**src/rtl/pipelined_cla_addsub.sv**
```systemverilog
// ---------------------------------------------------------------------------
// pipelined_cla_addsub
//
// Pipelined carry-lookahead adder/subtractor. A WIDTH-bit operation is split
// into STAGES slices of SLICE = WIDTH/STAGES bits, and each pipeline stage
// resolves one slice. Inside a slice, bits are grouped by GROUP. Each group
// computes its own generate/propagate terms, and the carries between groups
// are formed from those terms. The carry between slices is registered, so a
// new operation can enter every cycle. Operands travel with the operation and
// each stage uses only its own slice of them. Result slices that are already
// finished are carried forward, so the whole sum and its flags come out
// aligned on the final register.
//
// Parameter constraints: WIDTH % STAGES == 0 and SLICE % GROUP == 0.
//
// Ports
//   clk        rising-edge clock
//   reset      asynchronous, active-high reset
//   in_valid   operation present on x, y, mode, cin
//   in_ready   block accepts an operation this cycle
//   x, y       operands (WIDTH bits)
//   mode       0 = add, 1 = subtract (y is inverted)
//   cin        carry-in (borrow-not when subtracting)
//   out_valid  result valid
//   out_ready  downstream accepts the result
//   sum        result, modulo 2^WIDTH
//   cout       carry out of the MSB (1 = no borrow when subtracting)
//   overflow   signed two's-complement overflow
//   zero       sum == 0
//   negative   sum[WIDTH-1]
//
// Pipeline shape: level 0 registers the accepted operands, with y already
// conditionally inverted. Levels 1..STAGES each hold the result of one more
// slice. Level STAGES is the output register, so the latency is STAGES
// cycles from the accepting edge.
// ---------------------------------------------------------------------------
module pipelined_cla_addsub #(
  parameter int WIDTH  = 16,
  parameter int STAGES = 4,
  parameter int GROUP  = 4
) (
  input  logic             clk,
  input  logic             reset,
  input  logic             in_valid,
  output logic             in_ready,
  input  logic [WIDTH-1:0] x,
  input  logic [WIDTH-1:0] y,
  input  logic             mode,
  input  logic             cin,
  output logic             out_valid,
  input  logic             out_ready,
  output logic [WIDTH-1:0] sum,
  output logic             cout,
  output logic             overflow,
  output logic             zero,
  output logic             negative
);

  localparam int SLICE = WIDTH / STAGES;
  localparam int NGRP  = SLICE / GROUP;

  // Per-level pipeline state. Level k feeds stage k, and stage k writes
  // level k+1. Operands are needed only up to level STAGES-1.
  logic             valid_q   [0:STAGES];
  logic             valid_d   [0:STAGES];
  logic [WIDTH-1:0] x_q       [0:STAGES-1];
  logic [WIDTH-1:0] x_d       [0:STAGES-1];
  logic [WIDTH-1:0] y_q       [0:STAGES-1];
  logic [WIDTH-1:0] y_d       [0:STAGES-1];
  logic [WIDTH-1:0] sum_q     [0:STAGES];
  logic [WIDTH-1:0] sum_d     [0:STAGES];
  logic             carry_q   [0:STAGES];
  logic             carry_d   [0:STAGES];

  logic             overflow_q, overflow_d;
  logic             zero_q,     zero_d;
  logic             negative_q, negative_d;

  logic             advance;
  logic [SLICE+1:0] slice_r;

  // One slice of carry-lookahead addition.
  // The return value is {carry into the slice MSB, carry out, sum bits}.
  // Each group's generate/propagate produces the carry into the next group.
  // Inside a group, the bit carries are formed from the group carry-in.
  function automatic logic [SLICE+1:0] cla_slice(
    input logic [SLICE-1:0] a,
    input logic [SLICE-1:0] b,
    input logic             ci
  );
    logic [SLICE-1:0] p;
    logic [SLICE-1:0] g;
    logic [SLICE:0]   c;
    logic [NGRP:0]    gc;
    logic             grp_g;
    logic             grp_p;
    p     = a ^ b;
    g     = a & b;
    c     = '0;
    gc    = '0;
    grp_g = 1'b0;
    grp_p = 1'b1;
    gc[0] = ci;
    for (int j = 0; j < NGRP; j++) begin
      grp_g = 1'b0;
      grp_p = 1'b1;
      for (int i = 0; i < GROUP; i++) begin
        grp_g = g[j*GROUP+i] | (p[j*GROUP+i] & grp_g);
        grp_p = grp_p & p[j*GROUP+i];
      end
      gc[j+1] = grp_g | (grp_p & gc[j]);
    end
    for (int j = 0; j < NGRP; j++) begin
      c[j*GROUP] = gc[j];
      for (int i = 0; i < GROUP - 1; i++) begin
        c[j*GROUP+i+1] = g[j*GROUP+i] | (p[j*GROUP+i] & c[j*GROUP+i]);
      end
    end
    c[SLICE] = gc[NGRP];
    return {c[SLICE-1], c[SLICE], p ^ c[SLICE-1:0]};
  endfunction

  // A held result that is not taken freezes the whole pipeline, so that
  // nothing is overwritten.
  assign advance = !(valid_q[STAGES] && !out_ready);

  always_comb begin
    slice_r    = '0;
    overflow_d = 1'b0;

    // Level 0: capture the operation. Inverting y here means every later
    // stage only adds.
    valid_d[0] = in_valid;
    x_d[0]     = x;
    y_d[0]     = mode ? ~y : y;
    sum_d[0]   = '0;
    carry_d[0] = cin;

    for (int k = 1; k < STAGES; k++) begin
      x_d[k] = x_q[k-1];
      y_d[k] = y_q[k-1];
    end

    for (int k = 0; k < STAGES; k++) begin
      slice_r = cla_slice(x_q[k][k*SLICE +: SLICE],
                          y_q[k][k*SLICE +: SLICE],
                          carry_q[k]);
      valid_d[k+1]                  = valid_q[k];
      sum_d[k+1]                    = sum_q[k];
      sum_d[k+1][k*SLICE +: SLICE]  = slice_r[SLICE-1:0];
      carry_d[k+1]                  = slice_r[SLICE];
      // Overflow compares the carry into the MSB with the carry out of the
      // MSB. Both carries come from the top slice.
      if (k == STAGES - 1) begin
        overflow_d = slice_r[SLICE+1] ^ slice_r[SLICE];
      end
    end

    zero_d     = (sum_d[STAGES] == '0);
    negative_d = sum_d[STAGES][WIDTH-1];
  end

  always_ff @(posedge clk or posedge reset) begin
    if (reset) begin
      for (int k = 0; k <= STAGES; k++) begin
        valid_q[k] <= 1'b0;
        sum_q[k]   <= '0;
        carry_q[k] <= 1'b0;
      end
      for (int k = 0; k < STAGES; k++) begin
        x_q[k] <= '0;
        y_q[k] <= '0;
      end
      overflow_q <= 1'b0;
      zero_q     <= 1'b0;
      negative_q <= 1'b0;
    end else if (advance) begin
      // Bubbles also move through the data registers. Only the valid bits
      // decide whether a result is presented.
      for (int k = 0; k <= STAGES; k++) begin
        valid_q[k] <= valid_d[k];
        sum_q[k]   <= sum_d[k];
        carry_q[k] <= carry_d[k];
      end
      for (int k = 0; k < STAGES; k++) begin
        x_q[k] <= x_d[k];
        y_q[k] <= y_d[k];
      end
      overflow_q <= overflow_d;
      zero_q     <= zero_d;
      negative_q <= negative_d;
    end
  end

  assign in_ready  = advance;
  assign out_valid = valid_q[STAGES];
  assign sum       = sum_q[STAGES];
  assign cout      = carry_q[STAGES];
  assign overflow  = overflow_q;
  assign zero      = zero_q;
  assign negative  = negative_q;

endmodule
```
**config.mk**
```make
export PLATFORM = ihp-sg13g2
export DESIGN_NAME = pipelined_cla_addsub
export DESIGN_NICKNAME = d
export VERILOG_FILES = /design/src/rtl/pipelined_cla_addsub.sv
export SDC_FILE = /design/constraint.sdc
export NUM_CORES = 1
export LEC_CHECK = 0
export ABC_AREA = 1
export BUFFER_PORTS_ARGS = -buffer_cell sg13g2_buf_2
export CORE_MARGIN = 30
export CORE_UTILIZATION = 50
export CTS_CLUSTER_SIZE = 4
export DETAILED_ROUTE_END_ITERATION = 12
export PLACE_DENSITY_LB_ADDON = 0.05
export SYNTH_ARGS = -nofsm -noshare
export SYNTH_HDL_FRONTEND = slang
export SYNTH_SLANG_ARGS = --single-unit
```
**constraint.sdc**
```tcl
create_clock -name clk -period 4.25 [get_ports clk]
set_clock_uncertainty 0.2 [all_clocks]
set_input_delay 0.6375 -clock clk [delete_from_list [all_inputs] [get_ports clk]]
set_output_delay 0.6375 -clock clk [all_outputs]
set_load 0.05 [all_outputs]
```
==> results of run 1 <==
## flip-flops by register name, summed over array words and instances (netlist names), 4 cells and up
signal and cells:
carry_q 4, sum 16, sum_d 24, valid_d 4, x_d 36, x_q 4, y_d 36, y_q 4
## worst max-delay path: cells and delay by family
kind | cells | cell delay (ns)
AO/OA/AOI/OAI | 1 | 0.04
AND/OR/NAND/NOR | 2 | 0.13
buffers and inverters | 8 | 1.27
## layout by cell type, fill, tap and decap left out, types with 3 or more instances in the layout
master and instances:
xor2_1 12, nand3_1 13, buf_1 57, inv_1 38
o21ai_1 47, a21oi_1 38, buf_2 59, mux2_1 42
buf_16 16, nand2b_1 4, inv_2 3, xnor2_1 27
nand2_1 78, nand2_2 17, dfrbpq_1 132, buf_8 33
nor2_1 40, a22oi_1 3
## where the power goes
group / total (µW) / switching, µW / internal (µW)
clock: 1550 / 439 / 1120
sequential: 2620 / 194 / 2430
combinational: 1160 / 662 / 496
## cell families after synthesis
group	count (synthesis)	synth area share, %
simple gates	159	12.0
flops	132	61.3
compound gates	88	7.62
buf+inv	65	6.23
mux	43	7.42
xor+xnor	39	5.37
## area by class of cell
cell class	count	area, µm²
clock buffer	49	1500
clock inverter	4	21.8
fill	1065	8230
inverter	38	225
multi-input combinational	329	3420
sequential	132	6470
timing repair buffer	116	949
## layer usage
layer	global-route usage (%)	vias up	share of wire, %
Metal5	0	-	0
Metal4	0	0	0.80
Metal3	9.07	24	49
Metal2	11.6	1669	50
Metal1	-	2111	-
## stage by stage
step / cells / total power, µW / instance area [µm²] / hold WS (ns)
global placement: 615 / 3790 / 11100 / 0.0764
CTS: 668 / 5390 / 12600 / 0.0808
global route: 668 / 5610 / 12600 / 0.102
finish: 668 / 5340 / 12600 / 0.0813
detailed placement: 615 / 3820 / 11100 / 0.0759
floorplan: 526 / 3590 / 10500 / 0.0630
## final timing paths
path,endpoint,slack [ns],depth (start not counted)
setup reg to reg,y_d[44],2.29,10
min in group asynchronous,y_q[15],0.50,3
hold reg to reg,out_valid,0.08,1
setup / recovery,y_d[44],2.19,11
max in group asynchronous,x_d[33],2.57,6
hold / removal,out_valid,0.08,1
==> metrics, run 1 <==
IO Count=60; pins over their fanout limit=1; Ys Warns=1; DR WL/cell=between 20 and 25 µm; cells along the critical path=buf_2 > nor2b_2 > buf_1 > buf_1 > buf_1 > buf_1 > buf_1 > buf_1 > buf_1 > nand2_1 > o21ai_1; Post-Syn Area per Cell=20.0 µm²; cts hold-fix bufs=0; hold path start=valid_d[0]; CP Capture Type=flop; GRT overflow=0; post-synth top area cell=dfrbpq_1; top post-synthesis cells by area=dfrbpq_1, mux2_1, nand2_1; Die H=around 210 µm; register area share after synthesis=61.3%; WP data required=about 4.3 ns; CP Launch Type=input pin; Metal3 WL=7.60 mm; final max-slew violation count=0; die width=205 µm; Critical path origin=out_ready; CP dominant cell by count=buf_1; Max clock buf depth=3; crit path time final=between 2 and 2.5 ns; die area=42,100 µm²; total CTS buffers=just under 50; Post-CTS Setup Bufs=0; slowest CP cell=buf_1; clock slew at reported path FFs=0.02 ns; Well Taps=0; fin crit share=approximately half; Setup TNS Final=0 ns; setup violators final=0; drt initial violations=between 100 and 150; outcome=complete, but fails checks; count leader, synth=dfrbpq_1; Post-synth top cells=dfrbpq_1, nand2_1, o21ai_1; Reg-to-Reg Start=out_valid; Mapped Cells=526; CTS root buf=buf_8; WL Metal4=~120 µm; pin count of the biggest net entering global routing=17; Hold Crit Class=reg -> reg; max-cap check violation count=0; min setup slack post-route=2.19 ns; RSZ-0062 raised after global routing=false; vias per inst=5.69; later-pin clock latency in the skew report=0.36 ns; CP Max Fanout=8; vias=3,804; Max Freq=~0.49 GHz; H-tree levels=5; WS Path Type=in -> reg; drt pass-1 iters=4; port bufs=59; post-cts resize count=0; DRC Markers=0; overall global routing resource usage=under 10%; area delta synth->final=19.4%; slew margin rel.=around 90%; vias in the first global route=4,183; CTS tree=built; RePlAce Congestion=approximately 0.54; worst slack at placement=1.83 ns; Post-synth top flop=dfrbpq_1; Max VDD drop=9590 µV; WL final=15.4 mm; share of cells above drive strength 1=19.9%; synthesized area=10,500 µm²; Seq cells post-synth=132; final core utilization=60.5%; Cell Rows=38; post-route Metal2 wirelength=7.72 mm; CP peak stage delay=~0.21 ns; Synth cell types=25; final hold viol count=0; pwr/cell area=424 nW/µm²; Lkg Pwr=0.608 µW; top cell type's share of synthesized area=61.3%; first-pass GRT wire length=about 25 mm; remaining antenna violation count after routing=0; Inserted Diodes=0; syn nets=roughly 560; Core ar.=20,800 µm²; initial cell density of the core=approximately half; failing checks=max-fanout violations; initial antenna violation count=0; dpl hpwl=11.7 mm; crit path DAT=2.09 ns; nets=~700; Clock Sinks=132; worst-margin pin slew=0.255 ns
Power figures use the tool's default switching activity.
==> run 2, diff against run 1 <==
--- a/config.mk
+++ b/config.mk
@@ -5,7 +5,7 @@
 export SDC_FILE = /design/constraint.sdc
 export NUM_CORES = 1
 export LEC_CHECK = 0
-export ABC_AREA = 1
+export ABC_AREA = 0
 export BUFFER_PORTS_ARGS = -buffer_cell sg13g2_buf_2
 export CORE_MARGIN = 30
 export CORE_UTILIZATION = 50
==> constraint.sdc (replaced) <==
create_clock -name clk -period 2.1 [get_ports clk]
set_clock_uncertainty 0.2 [all_clocks]
set_input_delay 0.315 -clock clk [delete_from_list [all_inputs] [get_ports clk]]
set_output_delay 0.315 -clock clk [all_outputs]
set_load 0.05 [all_outputs]
==> run 2 against run 1 <==
  * The flow still finishes with violations (max-fanout violations)
  * Area after synthesis rose by 0.57%
  * Non-clock buffer count is 38 higher
  * Sequential cell count is the same
  * Sequential share of layout area decreased by 3.0 points
  * Global-route usage rose by 0.25 points
  * Setup slack got worse by 1.5 ns
  * Die area grew 0.40%
  * Worst hold slack lost 0.0046 ns
  * Power rose by 110%
  * Design area increased by 6.1%
  * Via count is 3.4% lower
  * Critical endpoint is now in_ready
  * Largest cell class unchanged
==> metrics, run 2 <==
outcome=complete, but fails checks; failing checks=max-fanout violations; CP Max Fanout=7 (-1); hold path start=mode; power share of the combinational group=22.4% (+0.7 points); Mapped Cells=462 (-12%); later-pin clock latency in the skew report=0.36 ns (about the same); drt initial violations=109 (-16%); Setup TNS Final=0 ns (unchanged); Die H=206 µm (+0.20%); area delta synth->final=26.0%; vias per inst=5.74 (+0.86%); Post-CTS Setup Bufs=0 (unchanged); die width=206 µm (+0.20%); Post-synth top cells=dfrbpq_1, mux2_1, nand2_1; most frequent cells in the layout=dfrbpq_1, mux2_1, buf_2, buf_1, nand2_1; slowest CP cell=dfrbpq_1; max-cap check violation count=0 (unchanged); overall global routing resource usage=5.36% (+0.25 points); Clk network pwr share=28.4% (-0.7 points); Cell Rows=38 (unchanged); pins over their fanout limit=1 (unchanged); Reg-to-Reg Start=out_valid; DR WL/cell=25.6 µm (+11%); Post-Syn Area per Cell=23.0 µm² (+14%); Lkg Pwr=0.585 µW (-3.8%); IO Count=60 (unchanged); CTS tree=built; die area=42,300 µm² (+0.40%); post-synth top area cell=dfrbpq_1; vias in the first global route=4,093 (-2.2%); Max VDD drop=15,800 µV (+64%); switching power=2590 µW (+100%); register area share after synthesis=61.0% (-0.35 points); CP Launch Type=flop; RSZ-0062 raised after global routing=false; nets=676 (-4.0%); Max clock buf depth=3 (unchanged); setup violators final=0 (unchanged); first-pass GRT wire length=26.2 mm (+4.0%); RePlAce Congestion=0.517 (-3.9%); CP Capture Type=output port; Hold Crit Class=in -> reg; CP peak stage delay=0.18 ns (-0.03 ns); syn nets=500 (-11%); remaining antenna violation count after routing=0 (unchanged); CTS root buf=buf_8; P_int=8500 µW (+110%); H-tree levels=5 (unchanged); final hold viol count=0 (unchanged); final max-slew violation count=0 (unchanged); Synth cell types=31 (+24%); Ys Warns=1 (unchanged); commonest non-fill, non-tap cell in the layout=dfrbpq_1; clock slew at reported path FFs=0.02 ns (about the same); pwr/cell area=830 nW/µm² (+96%); Seq cells post-synth=132 (unchanged); switching share of power=23.3% (-0.93 points); WP data required=1.58 ns (-2.70 ns); crit path time final=around 1.5 ns; top post-synthesis cells by area=dfrbpq_1, mux2_1, xnor2_1; Core ar.=20,800 µm² (unchanged); share of cells above drive strength 1=18.1% (-1.8 points); Post-synth top flop=dfrbpq_1; CP delay by family, top=buffers and inverters; port bufs=59 (unchanged); pin count of the biggest net entering global routing=17 (unchanged); Reg power frac=49.2% (about the same); Well Taps=0 (unchanged); WL final=16.4 mm (+6.0%); vias=3,676 (-3.4%); drt pass-1 iters=6 (+2); cells along the critical path=nor2b_1 > inv_2 > buf_2; cts hold-fix bufs=34 (+34); Inserted Diodes=0 (unchanged); GRT overflow=0 (unchanged); initial antenna violation count=0 (unchanged); hold slack=0.0767 ns (-0.00459 ns); dpl hpwl=12.0 mm (+3.0%); initial cell density of the core=50.9% (+0.29 points); count leader, synth=dfrbpq_1; Critical path origin=out_valid; worst-margin pin slew=0.241 ns (-0.0139 ns); DRC Markers=0 (unchanged); post-cts resize count=0 (unchanged); Clock Sinks=132 (unchanged); fin crit share=69.3%; top cell type's share of synthesized area=61.0% (-0.35 points); total CTS buffers=49 (unchanged); CP Buf/Inv Count=2 (-6); synthesized area=10,600 µm² (+0.57%); slew margin rel.=90.4% (+0.56 points); crit path DAT=0.94 ns (-1.15 ns); WS Path Type=reg -> out; Max Freq=0.687 GHz
## run 2: cell count changes after synthesis, moves of 4 or more
cell,previous run,this run
nand3_1,13,8
buf_8,11,1
and2_1,0,4
a21oi_1,38,11
nand2_1,78,41
inv_1,34,2
mux2_1,42,95
or2_1,0,5
a21o_1,0,6
nand2_2,17,0
nor2_1,40,20
xnor2_1,27,33
o21ai_1,47,33
buf_2,7,17
## run 2: power groups by stage
| stage | registers (µW) | clock network (µW) | logic [µW] |
|---|---|---|---|
| finish | 5450 | 3140 | 2490 |
| global route | 5580 | 3310 | 2720 |
| CTS | 5480 | 3190 | 2520 |
| detailed placement | 5500 | 0 | 2480 |
| global placement | 5470 | 0 | 2440 |
| floorplan | 5580 | 0 | 1830 |
## run 2: layout make-up
class                      instances  area (µm²)
clock buffer                      49        1500
clock inverter                     4        21.8
fill                             959        7460
inverter                           3        20.0
multi-input combinational        298        3810
sequential                       132        6470
timing repair buffer             154        1530
## run 2: kinds of logic after synthesis
| kind of cell | Yosys count | synth area share (%) |
|---|---|---|
| DFF | 132 | 61.0 |
| and+or+nand+nor | 99 | 7.89 |
| muxes | 97 | 16.6 |
| AOI/OAI and AO/OA | 58 | 5.40 |
| xor gates and xnor gates | 44 | 6.02 |
| buffers and inverters | 32 | 3.08 |
## run 2: final timing paths
kind	endpoint	slack, ns	depth (start not counted)
hold reg to reg	y_d[45]	0.08	2
setup / recovery	in_ready	0.64	3
setup reg to reg	y_d[26]	0.67	5
min in group asynchronous	y_d[24]	0.16	3
max in group asynchronous	x_d[35]	1.14	4
hold / removal	y_d[38]	0.08	3
## run 2: worst reg2reg max path, stage by stage, from the launching register on
cell,delay [ns]
dfrbpq_1,0.18
nor2b_1,0.14
buf_1,0.17
buf_1,0.21
buf_1,0.22
mux2_1,0.20
## run 2: metrics by stage
stage	instance area [µm²]	setup WS (ns)	util [%]	power [µW]	std cells
after floorplan	10600	0.223	-	7410	462
after global placement	11300	0.516	54.2	7920	553
after detailed placement	11300	0.497	54.2	7970	553
after CTS	13400	0.616	64.2	11200	640
after global routing	13400	0.544	64.2	11600	640
final	13400	0.645	64.2	11100	640
## run 2: per-layer routing
layer / GRT usage, % / routed length [µm] / vias up
Metal1: - / - / 2067
Metal2: 12.6 / 8630 / 1593
Metal3: 9.19 / 7680 / 16
Metal4: 0 / 58 / 0
Metal5: 0 / 0 / -
==> run 3, diff against run 2 <==
--- a/config.mk
+++ b/config.mk
@@ -5,7 +5,7 @@
 export SDC_FILE = /design/constraint.sdc
 export NUM_CORES = 1
 export LEC_CHECK = 0
-export ABC_AREA = 0
+export ABC_AREA = 1
 export BUFFER_PORTS_ARGS = -buffer_cell sg13g2_buf_2
 export CORE_MARGIN = 30
 export CORE_UTILIZATION = 50
==> constraint.sdc (replaced) <==
create_clock -name clk -period 1.4 [get_ports clk]
set_clock_uncertainty 0.2 [all_clocks]
set_input_delay 0.21 -clock clk [delete_from_list [all_inputs] [get_ports clk]]
set_output_delay 0.21 -clock clk [all_outputs]
set_load 0.05 [all_outputs]
==> run 3 against run 2 <==
  * The flow still finishes with violations (max-fanout violations)
  * Core utilization grew 0.68 points
  * First-iteration DRC count grew 9.2%
  * Power grew 48%
  * Critical path type is now in -> reg
==> metrics, run 3 (same netlist as run 1, synthesis figures left out) <==
commonest non-fill, non-tap cell in the layout=dfrbpq_1; Worst Setup EP=x_d[33]; H-tree levels=5 (unchanged); Inserted Diodes=0 (unchanged); Max VDD drop=12,700 µV (-20%); crit path DAT=1.40 ns (+0.46 ns); remaining antenna violation count after routing=0 (unchanged); filler instances=986 (+2.8%); IO Count=60 (unchanged); vias per inst=5.36 (-6.7%); initial antenna violation count=0 (unchanged); worst hold path depth=4 (+1); Die H=205 µm (-0.20%); Cell Rows=38 (unchanged); total CTS buffers=49 (unchanged); port bufs=59 (unchanged); drt initial violations=119 (+9.2%); initial cell density of the core=50.6% (-0.29 points); WS Path Type=in -> reg; die width=205 µm (-0.20%); nets=760 (+12%); area of the multi-input gates=3420 µm² (-10%); Lkg Pwr=0.576 µW (-1.4%); failing checks=max-fanout violations; pins over their fanout limit=1 (unchanged); pwr/cell area=1220 nW/µm² (+47%); Well Taps=0 (unchanged); first-pass GRT wire length=26.6 mm (+1.9%); R2R depth=5 (unchanged); outcome=complete, but fails checks; critical path depth=7 (+4); CTS root buf=buf_8; drt pass-1 iters=4 (-2); vias in the first global route=4,335 (+5.9%); Clock Sinks=132 (unchanged); CP Capture Type=flop; final hold viol count=0 (unchanged); slew margin rel.=90.8% (+0.39 points); CP Buf/Inv Count=5 (+3); slowest CP cell=dlygate4sd3_1; DRC Markers=0 (unchanged); WP data required=1.44 ns (-0.14 ns); dpl hpwl=12.0 mm (-0.19%); RSZ-0062 raised after global routing=false; setup violators final=0 (unchanged); worst slack at placement=0.0984 ns (-0.399 ns); area delta synth->final=28.0%; clock slew at reported path FFs=0.02 ns (about the same); max-cap check violation count=0 (unchanged); Metal3 WL=7.69 mm (about the same); Hold Crit Class=in -> reg; GRT overflow=0 (unchanged); CTS tree=built; cells along the critical path=dlygate4sd3_1 > buf_2 > nor2b_2 > buf_2 > buf_1 > buf_1 > mux2_1; Core ar.=20,800 µm² (unchanged); RePlAce Congestion=0.542 (+4.9%); final std cells w/o fill=724 (+13%); share of cells above drive strength 1=22.1% (+4.0 points); CP Max Fanout=8 (+1); post-route Metal2 wirelength=8.39 mm (-2.8%); Critical path origin=out_ready; min setup slack post-route=0.0429 ns (-0.602 ns); pin count of the biggest net entering global routing=17 (unchanged); later-pin clock latency in the skew report=0.36 ns (about the same); final max-slew violation count=0 (unchanged); CP Launch Type=input pin; CP delay by family, top=buffers and inverters; Max Freq=about 0.74 GHz; WL final=16.1 mm (-1.6%); fin crit share=96.9%; crit path time final=1.36 ns; WL Metal4=32 µm (-45%); Reg-to-Reg Start=out_valid; worst-margin pin slew=0.231 ns (-0.00971 ns); most frequent cells in the layout=dfrbpq_1, nand2_1, buf_2, buf_1, o21ai_1; r2r endpoint=x_d[33]; CP peak stage delay=0.36 ns (+0.18 ns); overall global routing resource usage=5.40% (+0.041 points); placed cells=633 (+14%); DR WL/cell=22.3 µm (-13%); register area=6470 µm² (unchanged); Max clock buf depth=3 (unchanged); Setup TNS Final=0 ns (unchanged); reg-to-reg slack, setup=0.08 ns (-0.59 ns); die area=42,100 µm² (-0.40%); vias=3,881 (+5.6%)
-- run 3: stage by stage --
stage	power [µW]	instance area [µm²]	hold slack (ns)	util (%)
4_1_cts	16600	13500	0.0340	64.8
6_report	16400	13500	0.0458	64.8
5_1_grt	17300	13500	0.0520	64.8
3_5_place_dp	11700	11400	0.0726	54.5
2_1_floorplan	10900	10600	0.0630	-
3_3_place_gp	11700	11400	0.0768	54.5
-- run 3: final cells by class --
cell class | count | share of cell area [%]
Clock inverter | 4 | 0.161
Clock buffer | 49 | 11.1
Timing Repair Buffer | 172 | 13.7
Sequential cell | 132 | 47.9
Multi-Input combinational cell | 329 | 25.3
Inverter | 38 | 1.72
-- run 3: worst min-delay path by stage --
stage               start         to  slack, ns
2_1_floorplan  valid_d[0]  out_valid       0.06
3_3_place_gp       sum[1]     sum[1]       0.08
3_5_place_dp   valid_d[0]  out_valid       0.07
4_1_cts              mode    y_d[38]       0.03
5_1_grt              mode    y_d[34]       0.05
6_report             mode    y_d[38]       0.05
-- run 3: where the power goes --
group	switching, µW	total (µW)	internal (µW)
Combinational	2060	3750	1690
Sequential	588	7970	7380
Clock	1340	4730	3390
Total	3990	16400	12500
-- run 3: worst min-delay path, cell delays in order --
cell	delay [ns]
buf_2	0.07
buf_2	0.15
xnor2_1	0.10
o21ai_1	0.05
-- run 3: timing repair --
item / CTS / global route
resized for setup: 1 / 2
pin swaps: 0 / 0
setup buffers: 1 / 0
endpoints found under the hold margin: 38 / 0
endpoints found under the setup margin: 1 / 28
hold buffers: 37 / 0
-- run 3: layer usage --
metal	track usage (%)	up-vias	part of all wire, %
Metal1	-	2225	-
Metal2	12.5	1650	52
Metal3	9.37	6	48
Metal4	0	0	0.20
Metal5	0	-	0
